### src/rtl/voice_allocator.sv
// Polyphonic voice allocator: retrigger / first-free / steal, one voice examined per scan cycle.
// Optional `VOICE_ALLOC_LRU_EN replaces the round-robin steal pointer with per-voice age tracking.
module voice_allocator #(
  parameter int NUM_VOICES = 8,
  parameter int VID_W      = 3,
  parameter int D_W        = 16
) (
  input  logic                      sys_clk,
  input  logic                      sys_rst_n,
  input  logic                      evt_valid,
  output logic                      evt_ready,
  input  logic                      evt_is_on,
  input  logic [D_W-1:0]            evt_div,
  input  logic                      panic,
  output logic [NUM_VOICES*D_W-1:0] voice_div,
  output logic [NUM_VOICES-1:0]     voice_active,
  output logic                      alloc_valid,
  output logic [VID_W-1:0]          alloc_voice,
  output logic                      alloc_steal
);

  // state | meaning
  // IDLE   | ready for an event; alloc_valid pulses here after a commit
  // SCAN   | examine one voice per cycle for match / free (/ oldest)
  // COMMIT | apply retrigger, allocate, steal or release
  typedef enum logic [1:0] {IDLE, SCAN, COMMIT} state_t;

  state_t           state_q, state_d;
  logic [D_W-1:0]   div_q [NUM_VOICES];
  logic [D_W-1:0]   div_d [NUM_VOICES];
  logic [NUM_VOICES-1:0] active_q, active_d;
  logic             is_on_q, is_on_d;
  logic [D_W-1:0]   ldiv_q, ldiv_d;
  logic [VID_W-1:0] scan_idx_q, scan_idx_d;
  logic             match_found_q, match_found_d;
  logic [VID_W-1:0] match_idx_q, match_idx_d;
  logic             free_found_q, free_found_d;
  logic [VID_W-1:0] free_idx_q, free_idx_d;
  logic             alloc_valid_q, alloc_valid_d;
  logic [VID_W-1:0] alloc_voice_q, alloc_voice_d;
  logic             alloc_steal_q, alloc_steal_d;
  logic             accept;
  logic [VID_W-1:0] tgt;
  logic [VID_W-1:0] victim;
`ifdef VOICE_ALLOC_LRU_EN
  logic [VID_W-1:0] age_q [NUM_VOICES];
  logic [VID_W-1:0] age_d [NUM_VOICES];
  logic [VID_W-1:0] oldest_idx_q, oldest_idx_d;
  logic [VID_W-1:0] oldest_age_q, oldest_age_d;
  logic [VID_W-1:0] old_age;
`else
  logic [VID_W-1:0] steal_ptr_q, steal_ptr_d;
`endif

  always_ff @(posedge sys_clk or negedge sys_rst_n) begin
    if (!sys_rst_n) begin
      state_q       <= IDLE;
      for (int i = 0; i < NUM_VOICES; i++) div_q[i] <= '0;
      active_q      <= '0;
      is_on_q       <= 1'b0;
      ldiv_q        <= '0;
      scan_idx_q    <= '0;
      match_found_q <= 1'b0;
      match_idx_q   <= '0;
      free_found_q  <= 1'b0;
      free_idx_q    <= '0;
      alloc_valid_q <= 1'b0;
      alloc_voice_q <= '0;
      alloc_steal_q <= 1'b0;
`ifdef VOICE_ALLOC_LRU_EN
      for (int i = 0; i < NUM_VOICES; i++) age_q[i] <= VID_W'(i);
      oldest_idx_q  <= '0;
      oldest_age_q  <= '0;
`else
      steal_ptr_q   <= '0;
`endif
    end else begin
      state_q       <= state_d;
      div_q         <= div_d;
      active_q      <= active_d;
      is_on_q       <= is_on_d;
      ldiv_q        <= ldiv_d;
      scan_idx_q    <= scan_idx_d;
      match_found_q <= match_found_d;
      match_idx_q   <= match_idx_d;
      free_found_q  <= free_found_d;
      free_idx_q    <= free_idx_d;
      alloc_valid_q <= alloc_valid_d;
      alloc_voice_q <= alloc_voice_d;
      alloc_steal_q <= alloc_steal_d;
`ifdef VOICE_ALLOC_LRU_EN
      age_q         <= age_d;
      oldest_idx_q  <= oldest_idx_d;
      oldest_age_q  <= oldest_age_d;
`else
      steal_ptr_q   <= steal_ptr_d;
`endif
    end
  end

  always_comb begin
    evt_ready = (state_q == IDLE) && !panic;
    accept    = evt_valid && evt_ready;
  end

  always_comb begin
    state_d = state_q;
    if (panic) begin
      state_d = IDLE;
    end else begin
      case (state_q)
        IDLE:    if (accept && !(evt_is_on && evt_div == '0)) state_d = SCAN;
        SCAN:    if (scan_idx_q == VID_W'(NUM_VOICES-1)) state_d = COMMIT;
        COMMIT:  state_d = IDLE;
        default: state_d = IDLE;
      endcase
    end
  end

`ifdef VOICE_ALLOC_LRU_EN
  assign victim = oldest_idx_q;
`else
  assign victim = steal_ptr_q;
`endif

  always_comb begin
    div_d         = div_q;
    active_d      = active_q;
    is_on_d       = is_on_q;
    ldiv_d        = ldiv_q;
    scan_idx_d    = scan_idx_q;
    match_found_d = match_found_q;
    match_idx_d   = match_idx_q;
    free_found_d  = free_found_q;
    free_idx_d    = free_idx_q;
    alloc_valid_d = 1'b0;
    alloc_voice_d = alloc_voice_q;
    alloc_steal_d = alloc_steal_q;
    tgt           = victim;
`ifdef VOICE_ALLOC_LRU_EN
    age_d         = age_q;
    oldest_idx_d  = oldest_idx_q;
    oldest_age_d  = oldest_age_q;
    old_age       = '0;
`else
    steal_ptr_d   = steal_ptr_q;
`endif
    case (state_q)
      IDLE: begin
        if (accept) begin
          is_on_d       = evt_is_on;
          ldiv_d        = evt_div;
          scan_idx_d    = '0;
          match_found_d = 1'b0;
          free_found_d  = 1'b0;
        end
      end
      SCAN: begin
        if (active_q[scan_idx_q] && div_q[scan_idx_q] == ldiv_q && !match_found_q) begin
          match_found_d = 1'b1;
          match_idx_d   = scan_idx_q;
        end
        if (!active_q[scan_idx_q] && !free_found_q) begin
          free_found_d = 1'b1;
          free_idx_d   = scan_idx_q;
        end
`ifdef VOICE_ALLOC_LRU_EN
        // strict compare keeps the lowest index on ties
        if (scan_idx_q == '0 || age_q[scan_idx_q] > oldest_age_q) begin
          oldest_idx_d = scan_idx_q;
          oldest_age_d = age_q[scan_idx_q];
        end
`endif
        scan_idx_d = scan_idx_q + VID_W'(1);
      end
      COMMIT: begin
        if (is_on_q) begin
          alloc_valid_d = 1'b1;
          alloc_steal_d = 1'b0;
          if (match_found_q) begin
            tgt = match_idx_q;
          end else if (free_found_q) begin
            tgt = free_idx_q;
          end else begin
            tgt           = victim;
            alloc_steal_d = 1'b1;
`ifndef VOICE_ALLOC_LRU_EN
            steal_ptr_d   = steal_ptr_q + VID_W'(1);
`endif
          end
          div_d[tgt]    = ldiv_q;
          active_d[tgt] = 1'b1;
          alloc_voice_d = tgt;
`ifdef VOICE_ALLOC_LRU_EN
          old_age = age_q[tgt];
          for (int i = 0; i < NUM_VOICES; i++) begin
            if (VID_W'(i) == tgt)     age_d[i] = '0;
            else if (age_q[i] < old_age) age_d[i] = age_q[i] + VID_W'(1);
          end
`endif
        end else if (match_found_q) begin
          tgt           = match_idx_q;
          div_d[tgt]    = '0;
          active_d[tgt] = 1'b0;
          alloc_valid_d = 1'b1;
          alloc_voice_d = tgt;
          alloc_steal_d = 1'b0;
        end
      end
      default: ;
    endcase
    // panic wins over everything, including a commit in the same cycle
    if (panic) begin
      for (int i = 0; i < NUM_VOICES; i++) div_d[i] = '0;
      active_d      = '0;
      alloc_valid_d = 1'b0;
      alloc_voice_d = alloc_voice_q;
      alloc_steal_d = alloc_steal_q;
`ifdef VOICE_ALLOC_LRU_EN
      age_d         = age_q;
`else
      steal_ptr_d   = steal_ptr_q;
`endif
    end
  end

  for (genvar i = 0; i < NUM_VOICES; i++) begin : g_div
    assign voice_div[i*D_W +: D_W] = div_q[i];
  end

  assign voice_active = active_q;
  assign alloc_valid  = alloc_valid_q;
  assign alloc_voice  = alloc_voice_q;
  assign alloc_steal  = alloc_steal_q;

endmodule

### config.mk
export PLATFORM = asap7
export DESIGN_NAME = voice_allocator
export DESIGN_NICKNAME = d
export VERILOG_FILES = /design/src/rtl/voice_allocator.sv
export SDC_FILE = /design/constraint.sdc
export NUM_CORES = 1
export LEC_CHECK = 0
export ABC_AREA = 0
export BUFFER_PORTS_ARGS = -buffer_cell BUFx2_ASAP7_75t_R
export CAP_MARGIN = 5
export CORE_MARGIN = 1
export CORE_UTILIZATION = 50
export CORNER = BC
export DETAILED_ROUTE_END_ITERATION = 7
export MAX_ROUTING_LAYER = M5
export PLACE_DENSITY = 0.72
export SLEW_MARGIN = 25
export SYNTH_ARGS = -nofsm -noshare
export SYNTH_HDL_FRONTEND = slang
export SYNTH_SLANG_ARGS = --single-unit
### constraint.sdc
# times in ps, capacitances in fF
create_clock -name sys_clk -period 330 [get_ports sys_clk]
set_clock_uncertainty 15 [all_clocks]
set_input_delay 33 -clock sys_clk [delete_from_list [all_inputs] [get_ports sys_clk]]
set_output_delay 33 -clock sys_clk [all_outputs]
set_load 3 [all_outputs]
==> results of run 1 <==
path summary, 6_finish.rpt:
| path | start | to | slack, ps |
|---|---|---|---|
| worst min-delay path | evt_div[14] | ldiv_q[14] | 2 |
| worst max register to register | scan_idx_q[1] | match_idx_q[2] | 8 |
| max in group asynchronous | sys_rst_n | voice_div[12] | 211 |
| worst min register to register | voice_div[102] | voice_div[102] | 24 |
| min in group asynchronous | sys_rst_n | voice_div[66] | 11 |
| worst max-delay path | scan_idx_q[1] | match_idx_q[2] | 8 |
per-layer routing:
| layer | vias up | share of wire | routed length [um] | GRT usage |
|---|---|---|---|---|
| M6 | 0 | 0 | 0 | - |
| M7 | - | 0 | 0 | - |
| M2 | 7179 | 0.35 | 1520 | 0.303 |
| M4 | 138 | 0.11 | 469 | 0.0256 |
| M5 | 0 | 0.028 | 121 | 0.0276 |
| M1 | 4581 | - | - | - |
| M3 | 1072 | 0.52 | 2280 | 0.276 |
stage by stage:
step / utilization / setup slack, ps / hold slack [ps] / total power (W)
after floorplan: - / 59.6 / 1.10 / 0.00190
after global placement: 0.562 / 34.4 / 23.2 / 0.00204
after detailed placement: 0.563 / 29.7 / 23.5 / 0.00205
after CTS: 0.591 / 26.3 / 0.786 / 0.00275
after global routing: 0.593 / 2.69 / 0.183 / 0.00286
final: 0.593 / 8.34 / 1.79 / 0.00279
state kept, by name, summed over array words and instances, names as in the netlist:
signal         cells
voice_div        128
ldiv_q            16
voice_active       8
alloc_voice        3
free_idx_q         3
match_idx_q        3
scan_idx_q         3
steal_ptr_q        3
state_q            2
alloc_steal        1
alloc_valid        1
free_found_q       1
is_on_q            1
match_found_q      1
cell usage in the layout, fill, tap and decap left out, types with 23 or more instances in the layout:
master,Yosys,layout
NAND2x1,109,109
DFFASRHQNx1,174,174
BUFx3,27,34
AOI21x1,106,106
INVx1,176,175
TIEHIx1,1,174
OAI21x1,36,36
AO21x1,58,58
NOR2x1,23,23
OA211x2,53,53
AOI22x1,34,34
BUFx2,80,222
OA21x2,222,222
OR3x1,31,31
layout make-up:
cell class | instances | area (sq um) | area share
Multi-Input combinational cell | 746 | 78.5 | 0.414
Sequential cell | 174 | 66.0 | 0.348
Timing Repair Buffer | 264 | 20.9 | 0.110
Inverter | 178 | 7.84 | 0.0414
Tie cell | 174 | 7.61 | 0.0402
Clock buffer | 20 | 3.85 | 0.0203
Tap cell | 132 | 3.85 | 0.0203
Clock inverter | 11 | 1.02 | 0.00538
what timing repair did:
| action | in CTS | in global routing |
|---|---|---|
| endpoints found under the setup margin | 0 | 4 |
| hold buffers | 58 | 2 |
| endpoints found under the hold margin | 82 | 2 |
| resized for setup | 0 | 2 |
| setup buffers | 0 | 0 |
worst max-delay path, delay by kind of cell, from the launching register on:
family,cells,cell delay (ps)
compound gates,3,53
buf+inv,2,56
flops,1,64
simple gates,5,112
report_power, final:
part / total (W) / leakage, nW / switching [W] / internal, W
Combinational: 0.00147 / 75.0 / 0.000801 / 0.000667
Clock: 0.000673 / 4.41 / 0.000327 / 0.000346
Sequential: 0.000645 / 17.8 / 0.0000755 / 0.000569
Total: 0.00279 / 97.1 / 0.00120 / 0.00158
cells in the mapped netlist (8+ instances only):
master       number  share of area
BUFx2            80          0.036
AO21x1           58          0.031
AOI21x1         106          0.077
OA21x2          222           0.14
AND2x2           14         0.0076
AOI22x1          34          0.031
INVx1           176          0.048
AND4x1            8         0.0051
OA211x2          53          0.038
DFFASRHQNx1     174           0.41
BUFx3            27          0.015
AND3x1            8         0.0043
OR4x1            13         0.0082
OAI21x1          36          0.026
NAND2x1         109          0.059
OR3x1            31          0.017
NOR2x1           23          0.012
kinds of logic after synthesis:
| group | count (synthesis) | synth area share |
|---|---|---|
| other cells | 1 | 0.000271 |
| xor+xnor | 10 | 0.00993 |
| simple gates | 217 | 0.123 |
| flops | 174 | 0.408 |
| buf+inv | 293 | 0.106 |
| compound gates | 519 | 0.352 |
==> impl_metrics.py, run 1 <==
metrics = {
    "run_status": {
        "status": "complete, no violations",
    },
    "grt": {
        "grt_use_total": 0.170,
        "grt_max_degree": 77,
        "grt_first_pass_wirelength_um": 6530,
        "first_global_vias": 11200,
        "overflow": 0,
    },
    "cts": {
        "cts_root_buf": "BUFx4",
        "numCtsBuffers": 17,
        "htree_levels": 4,
        "clk_path_buf_depth": 2,
        "clock_sinks": 174,
        "clk_latency_ps": 67,
        "cts_tree": "built",
        "clk_pin_slew_ps": 14,
    },
    "final_layout": {
        "design_area_sq_um": 190,
        "diodes": 0,
        "area_growth_pct": 17.3,
        "fillCellCount": 1777,
        "nNetsFinal": 1576,
        "layout.cells.non_filler": 1699,
        "drive_gt1_frac": 0.385,
    },
    "floorplan": {
        "core_area_sq_um": 319,
        "die_area_sq_um": 399,
        "num_rows": 66,
        "die_width_um": 20.0,
        "initial_core_util": 0.506,
        "pin_count": 163,
        "die_h_um": 20.0,
    },
    "critical_path": {
        "cp_slowest_cell": "DFFASRHQNx1",
        "crit_type": "reg -> reg",
        "cp_slowest_stage_delay_ps": 64,
        "end_kind": "flip-flop",
        "critPathMaxFanout": 18,
        "crit_chain": "BUFx6f > BUFx3 > AND2x2 > AO21x1 > AO22x1 > NOR3x1 > AND4x1 > AND5x2 > NAND3x1 > AOI21x1",
        "reg2regPathDepth": 10,
        "critPathLaunchType": "flip-flop",
        "arrival_ps": 356,
        "cp.required_ps": 364,
    },
    "timing": {
        "finalSetupViolations": 0,
        "min_period_ps": 322,
        "clock.fmax_ghz": 3.11,
        "slew_viol_final": 0,
        "fin_tns_setup_ps": 0,
        "max_slew_margin": 0.387,
        "tightest_slew_ps": 196,
        "hold_viol": 0,
        "fin_crit_sh": 0.975,
        "rsz0062_at_grt": "false",
    },
    "detailed_routing": {
        "vias": 13000,
        "wl_um": 4390,
        "routed_via_density": 7.63,
        "drc": 0,
        "routedWlPerCell_um": 2.58,
        "drt_pre_antenna_iters": 4,
        "postRouteAntennaNets": 0,
        "drt_iter0_markers": 336,
    },
    "hold_path": {
        "hold_class": "in -> reg",
        "worstHoldPathCells": 5,
    },
    "synthesis": {
        "syn-instance-count": 1214,
        "async_flop_share": 1.00,
        "syn_avg_cell_area_sq_um": 0.133,
        "synth_warnings": 1,
        "synth.distinct_cells": 36,
        "ys_ff_latch": 174,
        "ys.flop_type": "DFFASRHQNx1",
        "seq_area_frac_synth": 0.408,
        "synthesis.area_sq_um": 162,
    },
    "placed_design": {
        "place_area_sq_um": 180,
        "portBuffers": 162,
        "dpl.hpwl_um": 3250,
        "routabilityCongestion": 0.685,
        "dp_cells": 1607,
    },
    "run": {
        "drv_cap": 0,
    },
    "power_and_ir_drop": {
        "peakVddDrop_mv": 4.78,
        "power.density_nw_per_um2": 14700,
        "p_leak_nw": 97.1,
    },
}
Note: power is estimated with default switching activity, not from simulation.
==> inputs of run 2 (changes only) <==
--- a/config.mk
+++ b/config.mk
@@ -13,7 +13,7 @@
 export CORNER = BC
 export DETAILED_ROUTE_END_ITERATION = 7
 export MAX_ROUTING_LAYER = M5
-export PLACE_DENSITY = 0.72
+export PLACE_DENSITY = 0.75
 export SLEW_MARGIN = 25
 export SYNTH_ARGS = -nofsm -noshare
 export SYNTH_HDL_FRONTEND = slang
==> constraint.sdc (replaced) <==
# times in ps, capacitances in fF
create_clock -name sys_clk -period 290 [get_ports sys_clk]
set_clock_uncertainty 15 [all_clocks]
set_input_delay 29 -clock sys_clk [delete_from_list [all_inputs] [get_ports sys_clk]]
set_output_delay 29 -clock sys_clk [all_outputs]
set_load 3 [all_outputs]
==> run 2 against run 1 <==
The flow now finishes with violations (negative setup slack). Combinational power grew 17%. Via count grew 3.0%. Total power is 17% higher. Final area up 3.2%. Largest power group unchanged. Largest cell class unchanged. Sequential power increased by 13%. Non-clock buffer count grew 41. Hold slack worse by 0.99 ps. Count of clock-buffer cells in the layout shrank 3. First-iteration DRC count is 5.7% higher.
==> impl_metrics.py, run 2 (synthesis results as in run 1) <==
metrics = {
    "power_and_ir_drop": {
        "peakVddDrop_mv": 5.59,
        "seqPwrFrac": 0.225,
        "p_sw_w": 0.00145,
        "intPower_w": 0.00181,
        "p_leak_nw": 101,
        "swShare": 0.445,
        "total_power_w": 0.00326,
        "p_comb_frac": 0.530,
        "clock_power_share": 0.246,
        "power.density_nw_per_um2": 16600,
    },
    "placed_design": {
        "routabilityCongestion": 0.696,
        "portBuffers": 162,
        "dpl.hpwl_um": 3450,
        "dp_cells": 1632,
        "place_area_sq_um": 182,
    },
    "timing": {
        "slew_viol_final": 0,
        "fin_tns_setup_ps": -6.22,
        "finalSetupViolations": 4,
        "setup_ws_ps": -2.24,
        "hold_viol": 0,
        "fin_crit_sh": 1.01,
        "min_period_ps": 292,
        "tightest_slew_ps": 172,
        "max_slew_margin": 0.461,
        "clock.fmax_ghz": 3.42,
    },
    "detailed_routing": {
        "routed_via_density": 7.67,
        "drt_iter0_markers": 355,
        "wl_um": 4590,
        "drc": 0,
        "postRouteAntennaNets": 0,
        "routedWlPerCell_um": 2.64,
        "vias": 13400,
        "drt_pre_antenna_iters": 4,
    },
    "final_layout": {
        "layout_commonest_cell": "BUFx2",
        "largest_reg_flops": 128,
        "design_area_sq_um": 196,
        "nNetsFinal": 1617,
        "drive_gt1_frac": 0.402,
        "multi_input_area_sq_um": 78.5,
        "area_growth_pct": 21.1,
        "final_cell_mix": "BUFx2 (237), OA21x2 (222), INVx1 (175)",
        "register_area_sq_um": 66.0,
        "fillCellCount": 1741,
        "fin_util": 0.612,
        "diodes": 0,
        "layout.cells.non_filler": 1741,
    },
    "cts": {
        "postCtsSetupBuffers": 0,
        "clk_latency_ps": 66,
        "htree_levels": 4,
        "cts_tree": "built",
        "clk_pin_slew_ps": 15,
        "numCtsBuffers": 17,
        "clk_path_buf_depth": 2,
        "cts_root_buf": "BUFx4",
        "clock_sinks": 174,
    },
    "critical_path": {
        "end_kind": "flip-flop",
        "crit_chain": "BUFx10 > BUFx4 > OA211x2 > AO21x1 > OR3x1 > AOI22x1 > AND5x2 > AND4x1 > AOI21x1",
        "critPathMaxFanout": 28,
        "crit_family": "simple AND/OR/NAND/NOR gates",
        "cp.required_ps": 333,
        "cp_slowest_stage_delay_ps": 47,
        "critPathBufInv": 2,
        "critPathLaunchType": "flip-flop",
        "cp_slowest_cell": "DFFASRHQNx1",
        "arrival_ps": 335,
        "crit_type": "reg -> reg",
    },
    "floorplan": {
        "initial_core_util": 0.506,
        "die_area_sq_um": 399,
        "die_h_um": 20.0,
        "num_rows": 66,
        "pin_count": 163,
        "die_width_um": 20.0,
        "core_area_sq_um": 319,
    },
    "grt": {
        "overflow": 0,
        "grt_use_total": 0.178,
        "grt_max_degree": 44,
        "grt_first_pass_wirelength_um": 6790,
        "first_global_vias": 11600,
    },
    "hold_path": {
        "hold_class": "in -> async",
    },
    "run": {
        "drv_cap": 0,
    },
    "run_status": {
        "violations": "negative setup slack",
        "status": "complete, but fails checks",
    },
}
[run 2: metrics by stage]
stage                     hold slack, ps  setup WS [ps]
after global routing               0.623          -4.66
after CTS                         0.0288           1.74
after global placement              23.1           10.7
after detailed placement            23.6           6.64
after floorplan                    -2.90           19.6
final                              0.799          -2.24
[run 2: power by group through the flow]
stage	sequential [W]	clock, W	combinational, W
after floorplan	0.000702	0	0.00146
after global placement	0.000744	0	0.00162
after global routing	0.000734	0.000827	0.00177
after detailed placement	0.000745	0	0.00164
final	0.000732	0.000800	0.00172
after CTS	0.000731	0.000798	0.00168
[run 2: worst paths after layout]
check	start	end	slack, ps	cells after the start
setup / recovery	scan_idx_q[1]	match_idx_q[0]	-2	9
hold / removal	sys_rst_n	voice_div[26]	0.8	5
setup reg to reg	scan_idx_q[1]	match_idx_q[0]	-2	9
hold reg to reg	voice_div[38]	voice_div[38]	24	1
max in group asynchronous	sys_rst_n	voice_div[51]	187	5
min in group sys_clk	evt_div[15]	ldiv_q[15]	4	5
[run 2: metal layers]
| layer | wire [um] | part of all wire | track usage | up-vias |
|---|---|---|---|---|
| M2 | 1480 | 0.32 | 0.307 | 7391 |
| M5 | 117 | 0.025 | 0.0266 | 0 |
| M1 | - | - | - | 4663 |
| M7 | 0 | 0 | - | - |
| M6 | 0 | 0 | - | 0 |
| M3 | 2450 | 0.53 | 0.301 | 1157 |
| M4 | 544 | 0.12 | 0.0267 | 147 |
[run 2: final cells by class]
class	count	share of cell area
Inverter	178	0.0401
Timing Repair Buffer	305	0.126
Clock buffer	17	0.0172
Tie cell	174	0.0389
Tap cell	132	0.0197
Clock inverter	15	0.0195
Multi-Input combinational cell	746	0.401
Sequential cell	174	0.337
[run 2: worst reg2reg max path, delay by kind of cell (launching register included)]
family | cells | stage delay [ps]
compound gates | 4 | 66
flops | 1 | 47
simple gates | 3 | 87
buf+inv | 2 | 70
[run 2: repair_timing]
item | CTS | global route
resized for setup | 0 | 5
hold buffers | 73 | 3
endpoints found under the hold margin | 72 | 5
setup endpoints to repair | 0 | 4
==> inputs of run 3 (changes only) <==
--- a/config.mk
+++ b/config.mk
@@ -12,7 +12,6 @@
 export CORE_UTILIZATION = 50
 export CORNER = BC
 export DETAILED_ROUTE_END_ITERATION = 7
-export MAX_ROUTING_LAYER = M5
 export PLACE_DENSITY = 0.75
 export SLEW_MARGIN = 25
 export SYNTH_ARGS = -nofsm -noshare
==> run 3 against run 2 <==
The run still ends with negative setup slack unresolved. Sequential power hardly changed. Fmax is 0.47% lower. Highest routed layer unchanged. Critical endpoint unchanged. Worst setup slack worse by 1.4 ps. Combinational power hardly changed. Routed wire length is 1.6% lower. Final cell count is 0.11% lower.
==> impl_metrics.py, run 3 (synthesis results as in run 1) <==
metrics = {
    "run_status": {
        "status": "complete, but fails checks",
        "violations": "negative setup slack",
    },
    "cts": {
        "numCtsBuffers": 17,
        "htree_levels": 4,
        "clock_sinks": 174,
        "clk_latency_ps": 66,
        "cts_root_buf": "BUFx4",
        "cts_tree": "built",
        "clk_path_buf_depth": 2,
        "postCtsSetupBuffers": 0,
        "clk_pin_slew_ps": 13,
    },
    "final_layout": {
        "fin_util": 0.605,
        "fillCellCount": 1737,
        "design_area_sq_um": 193,
        "layout_commonest_cell": "BUFx2",
        "largest_reg_flops": 128,
        "diodes": 0,
        "nNetsFinal": 1615,
        "drive_gt1_frac": 0.401,
        "final_cell_mix": "BUFx2 (238), OA21x2 (222), INVx1 (175)",
        "area_growth_pct": 19.6,
    },
    "timing": {
        "tightest_slew_ps": 158,
        "min_period_ps": 294,
        "fin_crit_sh": 1.01,
        "hold_viol": 0,
        "whs_ps": 3.73,
        "fin_tns_setup_ps": -13.3,
        "setup_ws_ps": -3.62,
        "clock.fmax_ghz": 3.41,
        "finalSetupViolations": 4,
        "max_slew_margin": 0.505,
        "slew_viol_final": 0,
    },
    "detailed_routing": {
        "postRouteAntennaNets": 0,
        "m2_length_um": 1440,
        "wl_um": 4520,
        "wl_m4_um": 574,
        "drt_pre_antenna_iters": 7,
        "routedWlPerCell_um": 2.60,
        "drc": 0,
        "routed_via_density": 7.62,
        "drt_iter0_markers": 373,
        "highest_layer": "M5",
        "dr_wl_m3_um": 2360,
        "vias": 13200,
    },
    "grt": {
        "overflow": 0,
        "grt_max_degree": 44,
        "grt_first_pass_wirelength_um": 6690,
        "grt_use_total": 0.135,
        "first_global_vias": 11600,
    },
    "critical_path": {
        "arrival_ps": 328,
        "crit_type": "reg -> reg",
        "critPathMaxFanout": 27,
        "critPathLaunchType": "flip-flop",
        "cp.required_ps": 325,
        "end_kind": "flip-flop",
    },
    "power_and_ir_drop": {
        "power.density_nw_per_um2": 16700,
        "p_sw_w": 0.00138,
        "swShare": 0.427,
        "intPower_w": 0.00185,
        "peakVddDrop_mv": 6.54,
        "p_comb_frac": 0.529,
        "p_leak_nw": 101,
        "seqPwrFrac": 0.227,
        "clock_power_share": 0.243,
        "total_power_w": 0.00323,
    },
    "floorplan": {
        "die_h_um": 20.0,
        "die_width_um": 20.0,
        "initial_core_util": 0.506,
        "core_area_sq_um": 319,
        "num_rows": 66,
        "die_area_sq_um": 399,
        "pin_count": 163,
    },
    "placed_design": {
        "dpl.hpwl_um": 3420,
        "place_area_sq_um": 182,
        "routabilityCongestion": 0.617,
        "portBuffers": 162,
    },
    "hold_path": {
        "hold_class": "in -> async",
    },
    "run": {
        "drv_cap": 0,
    },
}
run 3: cell count changes in the layout (fill, tap and decap cells not counted), moves of 3 or more:
cell / delta
INVx5: +3
CKINVDCx5p33: -5
BUFx12: +3
CKINVDCx6p67: -5
run 3: cell type report:
class | instances | area [sq um] | area share
clock inverter | 10 | 0.933 | 0.00483
inverter | 178 | 7.84 | 0.0406
timing repair buffer | 303 | 24.5 | 0.127
tap | 132 | 3.85 | 0.0199
sequential | 174 | 66.0 | 0.341
tie | 174 | 7.61 | 0.0394
clock buffer | 22 | 4.16 | 0.0215
multi-input combinational | 746 | 78.4 | 0.406
run 3: power groups by stage:
stage | clock network [W] | registers [W] | logic, W
after floorplan | 0 | 0.000702 | 0.00146
after detailed placement | 0 | 0.000746 | 0.00163
after global placement | 0 | 0.000744 | 0.00162
after CTS | 0.000789 | 0.000733 | 0.00167
after global routing | 0.000815 | 0.000737 | 0.00176
final | 0.000786 | 0.000734 | 0.00171
run 3: worst max-delay path, cell delays in order (launching register included):
cell and delay [ps]:
DFFASRHQNx1 46, BUFx10 23, BUFx12f 23, NAND2x1 7, OA211x2 27, AO21x1 19, OR3x1 23, AOI22x1 14
AND5x2 35, NAND3x1 18, AOI21x1 12
run 3: through the flow:
stage | setup slack, ps | std cells
3_3_place_gp | 11.4 | 1631
5_1_grt | -7.16 | 1739
4_1_cts | 5.22 | 1737
6_report | -3.62 | 1739
2_1_floorplan | 19.6 | 1387
3_5_place_dp | 6.68 | 1631
run 3: worst paths after layout:
path / cells after the start / start / slack, ps / endpoint
worst max-delay path: 10 / scan_idx_q[1] / -4 / match_idx_q[0]
min in group sys_clk: 4 / panic / 4 / voice_active[5]
worst max register to register: 10 / scan_idx_q[1] / -4 / match_idx_q[0]
max in group asynchronous: 5 / sys_rst_n / 187 / voice_div[68]
worst min-delay path: 5 / sys_rst_n / 4 / voice_div[21]
worst min register to register: 1 / voice_div[45] / 24 / voice_div[45]
run 3: metal layers:
metal	global-route usage	vias up
M1	-	4660
M6	0	0
M5	0.0328	0
M7	0	-
M3	0.290	1211
M4	0.0310	156
M2	0.302	7220
run 3: repair_timing:
action	CTS	global route
hold buffers	74	1
gates resized for setup	0	6
endpoints found under the setup margin	0	4
endpoints found under the hold margin	71	1
